==> src/rtl/machine_disp_pkg.sv <==
// Shared types and helpers for the seven-segment digit scanner.
package machine_disp_pkg;

    localparam int unsigned DIGITS = 4;

    // Per-slot phase: digit dark during BLANK to suppress ghosting, lit during SHOW.
    typedef enum logic {
        PhBlank,
        PhShow
    } phase_e;

    // One buffered display frame: decimal points plus four hex digits.
    typedef struct packed {
        logic [3:0]  dp;
        logic [15:0] value;
    } disp_word_t;

    // True when digit `sel` and every higher digit are zero; digit 0 is never hidden.
    function automatic logic lz_hidden(input logic [15:0] value, input logic [1:0] sel);
        logic hidden;
        unique case (sel)
            2'd3:    hidden = (value[15:12] == 4'h0);
            2'd2:    hidden = (value[15:8] == 8'h00);
            2'd1:    hidden = (value[15:4] == 12'h000);
            default: hidden = 1'b0;
        endcase
        return hidden;
    endfunction

endpackage

==> src/rtl/machine_scan_timer.sv <==
// Slot counter, digit index and blank/show phase FSM for the digit scanner.
// Exposes next-state values so the top can register its outputs aligned
// with the digit index.
module machine_scan_timer
    import machine_disp_pkg::*;
#(
    parameter int unsigned PRESCALE = 50000,
    parameter int unsigned BLANK    = 500
) (
    input  logic       clk_i,
    input  logic       rst_ni,
    output logic       slot_end_o,
    output logic [1:0] digit_sel_o,
    output logic [1:0] digit_sel_next_o,
    output logic       show_next_o,
    output logic       frame_end_next_o
);

    localparam int unsigned CntW         = $clog2(PRESCALE);
    localparam int unsigned BlankLastInt = (BLANK == 0) ? 0 : BLANK - 1;
    localparam logic [CntW-1:0] SlotLast  = CntW'(PRESCALE - 1);
    localparam logic [CntW-1:0] BlankLast = CntW'(BlankLastInt);
    localparam logic [1:0]      SelLast   = 2'(DIGITS - 1);

    logic [CntW-1:0] slot_cnt_q, slot_cnt_d;
    logic [1:0]      sel_q, sel_d;
    phase_e          phase_q, phase_d;
    logic            slot_end;

    // Next-state: counter wrap, digit advance at slot end, phase transitions.
    always_comb begin
        slot_end   = (slot_cnt_q == SlotLast);
        slot_cnt_d = slot_end ? '0 : slot_cnt_q + CntW'(1);
        sel_d      = slot_end ? sel_q + 2'd1 : sel_q;
        phase_d    = phase_q;
        unique case (phase_q)
            PhBlank: begin
                if (BLANK == 0 || slot_cnt_q == BlankLast) begin
                    phase_d = PhShow;
                end
            end
            PhShow: begin
                // With no blanking interval the digit stays lit across slots.
                if (slot_end && BLANK != 0) begin
                    phase_d = PhBlank;
                end
            end
        endcase
    end

    // Timer state registers.
    always_ff @(posedge clk_i or negedge rst_ni) begin
        if (!rst_ni) begin
            slot_cnt_q <= '0;
            sel_q      <= '0;
            phase_q    <= PhBlank;
        end else begin
            slot_cnt_q <= slot_cnt_d;
            sel_q      <= sel_d;
            phase_q    <= phase_d;
        end
    end

    assign slot_end_o       = slot_end;
    assign digit_sel_o      = sel_q;
    assign digit_sel_next_o = sel_d;
    assign show_next_o      = (phase_d == PhShow);
    assign frame_end_next_o = (slot_cnt_d == SlotLast) && (sel_d == SelLast);

endmodule

==> src/rtl/machine_digit_scan.sv <==
// Four-digit seven-segment scanner: buffers one pending frame behind a
// valid/ready handshake and commits it only at frame boundaries.
module machine_digit_scan
    import machine_disp_pkg::*;
#(
    parameter int unsigned PRESCALE = 50000,
    parameter int unsigned BLANK    = 500
) (
    input  logic        system1000,
    input  logic        system1000_rstn,
    input  logic [15:0] value_in,
    input  logic [3:0]  dp_in,
    input  logic        value_valid,
    output logic        value_ready,
    input  logic        lz_blank,
    output logic [1:0]  digit_sel,
    output logic        digit_en,
    output logic [3:0]  nibble,
    output logic        dp,
    output logic        frame_tick
);

    logic       slot_end;
    logic [1:0] sel_cur;
    logic [1:0] sel_next;
    logic       show_next;
    logic       frame_end_next;
    logic       frame_end;
    logic       hide;

    disp_word_t pending_q, pending_d;
    disp_word_t display_q, display_d;
    logic       full_q, full_d;

    logic       digit_en_q;
    logic [3:0] nibble_q;
    logic       dp_q;
    logic       frame_tick_q;

    machine_scan_timer #(
        .PRESCALE(PRESCALE),
        .BLANK   (BLANK)
    ) u_timer (
        .clk_i           (system1000),
        .rst_ni          (system1000_rstn),
        .slot_end_o      (slot_end),
        .digit_sel_o     (sel_cur),
        .digit_sel_next_o(sel_next),
        .show_next_o     (show_next),
        .frame_end_next_o(frame_end_next)
    );

    assign frame_end   = slot_end && (sel_cur == 2'(DIGITS - 1));
    assign value_ready = !full_q;

    // Buffer next-state: drain pending into display at frame end, else accept offers.
    // Drain needs full and accept needs empty, so they never collide.
    always_comb begin
        pending_d = pending_q;
        display_d = display_q;
        full_d    = full_q;
        if (frame_end && full_q) begin
            display_d = pending_q;
            full_d    = 1'b0;
        end
        if (value_valid && !full_q) begin
            pending_d = '{dp: dp_in, value: value_in};
            full_d    = 1'b1;
        end
        hide = lz_blank && lz_hidden(display_d.value, sel_next);
    end

    // Buffer registers and output registers, computed from next-state so
    // they line up with the registered digit index.
    always_ff @(posedge system1000 or negedge system1000_rstn) begin
        if (!system1000_rstn) begin
            pending_q    <= '0;
            display_q    <= '0;
            full_q       <= 1'b0;
            digit_en_q   <= 1'b0;
            nibble_q     <= 4'h0;
            dp_q         <= 1'b0;
            frame_tick_q <= 1'b0;
        end else begin
            pending_q    <= pending_d;
            display_q    <= display_d;
            full_q       <= full_d;
            digit_en_q   <= show_next && !hide;
            nibble_q     <= display_d.value[{sel_next, 2'b00} +: 4];
            dp_q         <= display_d.dp[sel_next] && !hide;
            frame_tick_q <= frame_end_next;
        end
    end

    assign digit_sel  = sel_cur;
    assign digit_en   = digit_en_q;
    assign nibble     = nibble_q;
    assign dp         = dp_q;
    assign frame_tick = frame_tick_q;

endmodule

==> config.mk <==
export PLATFORM = asap7
export DESIGN_NAME = machine_digit_scan
export DESIGN_NICKNAME = d
export VERILOG_FILES = /design/src/rtl/machine_disp_pkg.sv /design/src/rtl/machine_scan_timer.sv /design/src/rtl/machine_digit_scan.sv
export SDC_FILE = /design/constraint.sdc
export NUM_CORES = 1
export LEC_CHECK = 0
export BUFFER_PORTS_ARGS = -buffer_cell BUFx4_ASAP7_75t_R
export CORE_AREA = 1 1 13.9 14.1
export CORNER = TC
export CTS_BUF_LIST = BUFx4_ASAP7_75t_R
export CTS_CLUSTER_SIZE = 40
export DETAILED_ROUTE_END_ITERATION = 8
export DIE_AREA = 0 0 14.9 15.1
export GPL_ROUTABILITY_DRIVEN = 1
export PLACE_DENSITY = 0.49
export SYNTH_ARGS = -nofsm -noshare
export SYNTH_HDL_FRONTEND = slang
export SYNTH_SLANG_ARGS = --single-unit
==> constraint.sdc <==
# times in ps, capacitances in fF
create_clock -name system1000 -period 423 [get_ports system1000]
set_input_delay 84.6 -clock system1000 [delete_from_list [all_inputs] [get_ports system1000]]
set_output_delay 84.6 -clock system1000 [all_outputs]
set_load 1 [all_outputs]
==> results of run 1 <==
## cells in the mapped netlist (3+ instances only)
library cell / count
OR3x1: 9
AND5x1: 7
XOR2x2: 3
BUFx2: 9
OR2x2: 6
OR4x1: 4
NOR3x1: 5
INVx1: 30
AO32x1: 4
NOR2x1: 20
AOI21x1: 15
OAI21x1: 4
AND2x2: 17
OA21x2: 18
NAND2x1: 17
DFFASRHQNx1: 67
AND4x1: 17
OR5x1: 4
XNOR2x2: 8
AND3x1: 4
AO21x1: 18
## state kept, by name (all words and copies together) (netlist names)
| name | count |
|---|---|
| full_q | 1 |
| display_q | 20 |
| digit_en | 1 |
| nibble | 4 |
| frame_tick | 1 |
| dp | 1 |
| u_timer.phase_q | 1 |
| u_timer.slot_cnt_q | 16 |
| pending_q | 20 |
| u_timer.digit_sel_o | 2 |
## worst min path at each step
| stage | to | cells past startpoint |
|---|---|---|
| after floorplan | display_q[0] | 1 |
| after global placement | display_q[16] | 1 |
| after detailed placement | display_q[16] | 1 |
| after CTS | pending_q[13] | 2 |
| after global routing | pending_q[13] | 2 |
| final | pending_q[13] | 2 |
## per-stage QoR
stage,hold WS [ps],setup WS [ps]
floorplan,53.5,52.4
global placement,58.9,55.9
detailed placement,57.0,49.6
CTS,44.0,47.1
global route,41.8,34.5
finish,47.6,46.2
## kinds of logic after synthesis
logic type / count (synthesis)
AOI/OAI and AO/OA: 72
xor gates and xnor gates: 11
buffers and inverters: 42
DFF: 67
other: 1
and+or+nand+nor: 112
## critical path: stages (launching register included)
cell and delay, ps:
DFFASRHQNx1 62, OR5x1 61, OR5x1 70, BUFx3 35, NOR2x1 18, AND2x2 61
AOI21x1 22, AO221x1 36
## cell type report
type | instances | share of cell area, %
clock buffers | 11 | 1.92
clock inverters | 4 | 0.424
inverters | 30 | 2.24
multi-input cells | 195 | 35.5
flip-flops and latches | 67 | 43.4
well taps | 96 | 4.79
tie cells | 67 | 5.01
repair buffers | 39 | 6.66
## power by group through the flow
stage	registers [W]	logic, W	clock network (W)
2_1_floorplan	0.000141	0.0000164	0
3_3_place_gp	0.000142	0.0000266	0
3_5_place_dp	0.000142	0.0000268	0
4_1_cts	0.000139	0.0000269	0.000117
5_1_grt	0.000139	0.0000285	0.000123
6_report	0.000139	0.0000268	0.000113
## per-layer routing
layer | up-vias | wire length, um | global-route usage, %
M1 | 1203 | - | -
M4 | 31 | 61 | 1.72
M5 | 0 | 32 | 2.30
M6 | 0 | 0 | 0
M7 | - | 0 | 0
M2 | 1793 | 442 | 13.5
M3 | 129 | 440 | 9.82
==> results.md, run 1 <==
* Yosys reg bits at 67
* Largest net degree at the start of global routing at approximately 70
* Pins over their slew limit at 0
* Area grow syn2layout at 20.4%
* Pre-Repair DR Iteration Count at 2
* RSZ-0062 raised after global routing: false
* Critical path class: register to register
* Hold Crit Start: value_in[13]
* Post-CTS Resized at 0
* Comb pwr share at a little under a tenth
* Total global-route track usage at 5.54%
* CP required at about 480 ps
* I/O Buffers at 33
* Adder-Cell Fraction of Synth Area at 0%
* Arrival time worst endpoint at ~430 ps
* Clk pwr share at 40.6%
* Vias in the first global route at a little under 3,000
* I/O pin cnt at 34
* Root Driver: BUFx4
* Starting Density at a little under 30%
* Fmax at around 2700 MHz
* Period utilisation layout at 89.1%
* Via density at just over 6
* Starting DRT DRC Count at 80
* Post-synth top area cell: DFFASRHQNx1
* R2R depth at 7
* Ys flop type: DFFASRHQNx1
* Maximum root-to-sink buffer count at 2
* RR Endpoint: nibble[3]
* Placer Congestion at 0.540
* Worst Tran Pin Value at between 150 and 200 ps
* Part of the power in registers at between 40% and 50%
* Clock sink count at 67
* Hold_buf cts at 0
* Critical Path Start Type: register
* Core Util, Final at 35.1%
* Crit path time final at between 300 and 400 ps
* Max-capacitance violation count at 0
* Area occupied by multi-input gates at ~21 sq um
* Slew margin rel. at 49.3%
* Die height at 15.1 um
* XOR/XNOR Fraction of Synth Area at under 10%
* Compound-cell area share of the yosys netlist at ~17%
* H-tree depth at 3
* CTS tree: built
* Asr flop ratio synth at 100%
* Fin cells at between 500 and 600
* Switching Power at roughly 0.000085 W
* Final HPWL DP at 718 um
* Std-Cell Rows at 48
* P_leak at 42.6 nW
* Fin Setup TNS at 0 ps
* Yosys cell types at 34
* Die footprint at between 200 and 250 sq um
* Ranking of synthesized cells by area: DFFASRHQNx1 52%, OA21x2 3.8%, NOR2x1 3.6%
* Clk Latency, worst-skew pair at approximately 63 ps
* Post-CTS setup buffers at 0
* CTS clk-pin slew, worst paths at approximately 21 ps
* Vias post-DR at between 3,000 and 4,000
* First-pass GRT wire length at between 1.5 and 2 mm
* Worst vdd ir at between 1 and 1.5 mV
* Power Internal at approximately 0.00019 W
* Area occupied by registers at ~25 sq um
* Wire per inst at 1.92 um
* ANT cells at 0
* Syn_area_per_cell at between 0.15 and 0.2 sq um
* Synth Instances at between 300 and 400
* Most frequent cells in the layout: 67 x DFFASRHQNx1, 67 x TIEHIx1, 44 x BUFx4
* Overall routed net length at about 980 um
* Fraction of the yosys area taken by sequential cells at 52.3%
* CTS buffer count at 9
* Chip width at 14.9 um
* Simple-gate share of the synthesized area at between 20% and 30%
* Min-Delay Path Class: primary input to register
* Largest family of logic cells by synthesized area: simple AND/OR/NAND/NOR gates
* Switching portion of total power at between 30% and 40%
* Dpl cell area at ~57 sq um
* Post-Syn Area at approximately 49 sq um
* # DRC at 0
* Final net count at 433
* Critical Path Start: u_timer.slot_cnt_q[3]
* Fill cell count at 810
* GRT Residual Overflow at 0
* Crit-path max FO at 20
* Post-route ant nets at 0
* Core Area at approximately 170 sq um
* Post-layout power at between 0.0002 and 0.0003 W
* Finish-stage setup viols at 0
* Status: finished clean
* Placed cells at 494
* Worst flop-to-flop path startpoint: u_timer.slot_cnt_q[3]
* Fin. Hold Viols at 0
* Post-Layout Inst Area at 58.5 sq um
* Layout Skew at about 3.5 ps
* Share of layout cells above drive strength 1 at between 20% and 30%
* YS warnings at 1
* R2r setup slk at 46 ps
* PD cells at roughly 4800 nW/um^2
* Share of the synthesized area in the top cell type at between 50 and 60%
* CP Capture Point: nibble[3]
* CP Capture Type: register
Power figures use the tool's default switching activity.
==> inputs of run 2 (changes only) <==
HOLD_SLACK_MARGIN = 2.0   (was unset)
PLACE_DENSITY = unset   (was 0.49)
==> run 2 against run 1 <==
  * Count of clock-buffer cells in the layout is 1 lower
  * Sequential share of layout area grew 0.21 points
  * Highest routed layer unchanged
  * Via count is 1.2% lower
  * Clock skew rose by 0.84 ps
  * Cell count fell by 0.59%
  * Hold slack got worse by 1.7 ps
  * Setup slack worse by 3.4 ps
  * Largest power group unchanged
  * Wire length shrank 8.7%
  * Combinational power hardly changed
  * Critical endpoint is now nibble[2]
  * First-iteration DRC count increased by 26%
  * Critical path type unchanged
  * Non-clock buffer count is 2 lower
==> results.md, run 2 (synthesis gave the netlist of run 1 again) <==
* Worst vdd ir at 1.28 mV
* M4 WL at 54 um
* Starting Density at approximately 30%
* Overall routed net length at a little under 900 um
* Placer Congestion at 0.549
* Min-Delay Path Class: primary input to async pin
* Die height at approximately 15 um
* Biggest regs: display_q: 20 flops, pending_q: 20 flops, u_timer.slot_cnt_q: 16 flops
* Wire per inst at roughly 1.8 um
* Vias in the first global route at around 3,000
* GRT Residual Overflow at 0
* Fin. Hold Viols at 0
* Area grow syn2layout at 19.8%
* Crit-path max FO at 7
* Critical path class: register to register
* CP required at ~480 ps
* Total global-route track usage at under 10%
* Slowest CP cell: DFFASRHQNx1
* Slew margin rel. at between 40% and 50%
* CP Capture Type: register
* H-tree depth at 3
* Chip width at 14.9 um
* Most frequent CP cell: OR5x1
* CP bufs+invs at 1
* Largest net degree at the start of global routing at 68
* Critical Path Max Stage Delay at approximately 77 ps
* Maximum root-to-sink buffer count at 2
* Period utilisation layout at between 80 and 90%
* Final net count at 431
* M3 wire len at around 440 um
* Fin Setup TNS at 0 ps
* Layout Skew at between 4 and 5 ps
* Share of layout cells above drive strength 1 at between 20% and 30%
* Status: finished clean
* ANT cells at 0
* Vias post-DR at 3,118
* WL M2 at roughly 370 um
* PD cells at 4660 nW/um^2
* Starting DRT DRC Count at between 100 and 150
* I/O pin cnt at 34
* Finish-stage setup viols at 0
* Dpl ws at roughly 43 ps
* Final HPWL DP at roughly 660 um
* Pre-Repair DR Iteration Count at 3
* Arrival time worst endpoint at approximately 440 ps
* Via density at roughly 6.2
* Pins over their slew limit at 0
* Post-route ant nets at 0
* Clock sink count at 67
* First-pass GRT wire length at around 1.5 mm
* CTS tree: built
* CTS clk-pin slew, worst paths at approximately 22 ps
* # DRC at 0
* Root Driver: BUFx4
* Clk Latency, worst-skew pair at slightly above 60 ps
* Std-Cell Rows at 48
* CTS buffer count at 9
* Crit path time final at 380 ps
* Post-CTS setup buffers at 0
* Worst Tran Pin Value at between 150 and 200 ps
* Cells along the critical path: OR5x1 > OR5x1 > BUFx3 > OA211x2 > AO21x1 > AO32x1 > AO221x1
* Critical Path Start Type: register
* Die footprint at 225 sq um
* I/O Buffers at 33
* Core Area at between 150 and 200 sq um
* P_leak at 42.0 nW
* Post-CTS Resized at 0
* Worst Slack Setup Final at about 43 ps
* Critical path's top delay family: compound AO/OA/AOI/OAI gates
* Max-capacitance violation count at 0
* Fmax at 2630 MHz
* RSZ-0062 raised after global routing: false
* Hold_buf cts at 0
* Most frequent cells in the layout: 67 x DFFASRHQNx1, 67 x TIEHIx1, 43 x BUFx4
## run 2: cell types whose count changed in the layout (fill, tap and decap cells not counted)
cell / delta
BUFx3: -2
BUFx4: -1
## run 2: per-layer routing
metal | up-vias | GRT usage (%) | share of wire (%)
M7 | - | 0 | 0
M6 | 0 | 0 | 0
M5 | 0 | 1.89 | 3.4
M4 | 31 | 1.37 | 6.1
M3 | 134 | 9.53 | 49
M2 | 1755 | 11.9 | 41
M1 | 1198 | - | -
## run 2: layout make-up
class	instances	area (sq um)
well taps	96	2.80
inverters	30	1.31
tie cells	67	2.93
multi-input cells	195	20.8
flip-flops and latches	67	25.4
repair buffers	37	3.72
clock buffers	10	1.02
clock inverters	4	0.248
fillers	793	108
## run 2: power by group
part	internal [W]	switching, W	leakage [nW]
sequential	0.000130	0.00000804	10.5
combinational	0.0000136	0.0000130	30.1
clock	0.0000450	0.0000612	1.42
## run 2: through the flow
step | std cells | total power [W] | cell area [sq um] | hold WS [ps] | util, %
after floorplan | 371 | 0.000157 | 51.5 | 53.5 | -
after global placement | 492 | 0.000169 | 56.9 | 57.6 | 34.2
after detailed placement | 492 | 0.000169 | 56.9 | 57.3 | 34.2
after CTS | 506 | 0.000274 | 58.2 | 46.2 | 35.0
after global routing | 506 | 0.000282 | 58.2 | 43.6 | 35.0
final | 506 | 0.000271 | 58.2 | 45.9 | 35.0
## run 2: path summary, 6_finish.rpt
check                                      startpoint               endpoint  slack (ps)  cells after the start
worst max register to register  u_timer.slot_cnt_q[3]              nibble[2]          43                      7
worst min register to register          display_q[16]          display_q[16]          57                      1
max in group asynchronous             system1000_rstn  u_timer.slot_cnt_q[1]         330                      1
worst min-delay path                  system1000_rstn           pending_q[3]          46                      1
min in group system1000                   value_in[2]           pending_q[2]          48                      2
worst max-delay path            u_timer.slot_cnt_q[3]              nibble[2]          43                      7
## run 2: worst reg2reg max path: stages (launching register included)
cell	delay, ps
DFFASRHQNx1	77
OR5x1	65
OR5x1	64
BUFx3	33
OA211x2	34
AO21x1	33
AO32x1	36
AO221x1	32
==> inputs of run 3 (changes only) <==
ABC_CLOCK_PERIOD_IN_PS = 423   (was unset)
PLACE_DENSITY = 0.43   (was unset)
==> run 3 against run 2 <==
  * Power is 2.2% higher
  * Hold slack barely moved
  * Cell count up 0.59%
  * Non-clock buffer count is 2 higher
  * Die area did not move
  * Maximum frequency grew 1.1%
  * Clock skew is 0.065 ps lower
  * First-iteration DRC count down 22%
  * Wire length rose by 9.8%
  * Critical path type unchanged
  * Largest power group unchanged
==> results.md, run 3 (synthesis gave the netlist of run 1 again) <==
* Core Util, Final at about a third
* Vias in the first global route at roughly 2,900
* Worst vdd ir at 1.14 mV
* Std-Cell Rows at 48
* Final net count at ~430
* Hold Crit Start: dp_in[2]
* Worst Hold Path Cells at 2
* CP Capture Type: register
* Post-route ant nets at 0
* Post-CTS Resized at 0
* Switching Power at around 0.00009 W
* CP required at roughly 480 ps
* R2r setup slk at 47 ps
* Status: finished clean
* ANT cells at 0
* Comb pwr share at approximately a tenth
* Wire per inst at 1.92 um
* CTS buffer count at 9
* # DRC at 0
* Pins over their slew limit at 0
* Slew margin rel. at between 40 and 50%
* Layout Skew at between 4 and 5 ps
* Worst Slack Setup Final at between 40 and 50 ps
* I/O pin cnt at 34
* Crit path time final at between 300 and 400 ps
* Period utilisation layout at between 80% and 90%
* Starting DRT DRC Count at 79
* Post-CTS setup buffers at 0
* Most frequent cells in the layout: 67 x DFFASRHQNx1, 67 x TIEHIx1, 42 x BUFx4
* Die footprint at ~220 sq um
* Maximum root-to-sink buffer count at 2
* Critical Path Start Type: register
* Fmax at roughly 2700 MHz
* Fin Setup TNS at 0 ps
* Clk pwr share at about two fifths
* Arrival time worst endpoint at 433 ps
* Vias post-DR at 3,161
* GRT Residual Overflow at 0
* Overall routed net length at 979 um
* Clock sink count at 67
* H-tree depth at 3
* Power Internal at around 0.00019 W
* Switching portion of total power at between 30% and 40%
* Min-Delay Path Class: primary input to register
* Share of layout cells above drive strength 1 at between 20 and 30%
* First-pass GRT wire length at between 1.5 and 2 mm
* Finish-stage setup viols at 0
* Clk Latency, worst-skew pair at 64 ps
* Chip width at 14.9 um
* Hold_buf cts at 0
* Via density at 6.21
* Biggest regs: display_q: 20 flops, pending_q: 20 flops, u_timer.slot_cnt_q: 16 flops
* Part of the power in registers at roughly 50%
* R2R depth at 7
* RR Endpoint: nibble[3]
* Largest net degree at the start of global routing at ~70
* Root Driver: BUFx4
* PD cells at 4740 nW/um^2
* RSZ-0062 raised after global routing: false
* Hold path endpoint: pending_q[18]
* Fin. Hold Viols at 0
* Die height at 15.1 um
* CTS clk-pin slew, worst paths at around 24 ps
* Critical path class: register to register
* Crit-path max FO at 7
* Post-layout power at between 0.0002 and 0.0003 W
* Core Area at roughly 170 sq um
* CTS tree: built
* Max-capacitance violation count at 0
* Final HPWL DP at 714 um
* Total global-route track usage at approximately 5.5%
* Pre-Repair DR Iteration Count at 4
* Placer Congestion at roughly 0.53
* I/O Buffers at 33
* P_leak at roughly 43 nW
* Worst flop-to-flop path startpoint: u_timer.slot_cnt_q[6]
* Worst Tran Pin Value at 170 ps
* Area grow syn2layout at 20.3%
* Hold_ws at about 46 ps
* Dpl ws at between 40 and 50 ps
* Starting Density at roughly 30%
[run 3: changes by cell type in the layout (fill, tap and decap cells not counted), sizes merged]
cell	delta
BUF	+1
INV	+2
[run 3: area by class of cell]
cell class / count / area [sq um]
Sequential cell: 67 / 25.4
Inverter: 30 / 1.31
Clock inverter: 6 / 0.423
Clock buffer: 9 / 0.919
Fill cell: 853 / 108
Tap cell: 96 / 2.80
Timing Repair Buffer: 39 / 3.89
Multi-Input combinational cell: 195 / 20.8
Tie cell: 67 / 2.93
[run 3: how the worst max path moves through the flow]
stage | from | to | cells after the start
after floorplan | u_timer.slot_cnt_q[1] | frame_tick | 6
after global placement | u_timer.slot_cnt_q[6] | frame_tick | 6
after detailed placement | u_timer.slot_cnt_q[6] | frame_tick | 6
after CTS | u_timer.slot_cnt_q[6] | nibble[2] | 7
after global routing | u_timer.slot_cnt_q[6] | nibble[3] | 7
final | u_timer.slot_cnt_q[6] | nibble[3] | 7
[run 3: layer usage]
layer | vias up | routed length (um) | GRT usage, %
M7 | - | 0 | 0
M6 | 0 | 0 | 0
M5 | 0 | 34 | 2.00
M4 | 35 | 49 | 1.91
M3 | 109 | 448 | 9.87
M2 | 1814 | 446 | 13.2
M1 | 1203 | - | -
[run 3: critical path: stages, from the launching register on]
cell and delay (ps):
DFFASRHQNx1 75, OR5x1 63, OR5x1 64, BUFx3 33
OA211x2 34, AO21x1 33, AO32x1 36, AO221x1 31
[run 3: through the flow]
| stage | cells | cell area, sq um |
|---|---|---|
| floorplan | 371 | 51.5 |
| global placement | 494 | 57.1 |
| detailed placement | 494 | 57.1 |
| CTS | 509 | 58.5 |
| global route | 509 | 58.5 |
| finish | 509 | 58.5 |
[run 3: power by group through the flow]
| stage | clock network, W | logic [W] | registers [W] |
|---|---|---|---|
| 6_report | 0.000112 | 0.0000267 | 0.000139 |
| 5_1_grt | 0.000122 | 0.0000285 | 0.000139 |
| 4_1_cts | 0.000116 | 0.0000268 | 0.000139 |
| 3_5_place_dp | 0 | 0.0000267 | 0.000143 |
| 3_3_place_gp | 0 | 0.0000266 | 0.000143 |
| 2_1_floorplan | 0 | 0.0000164 | 0.000141 |
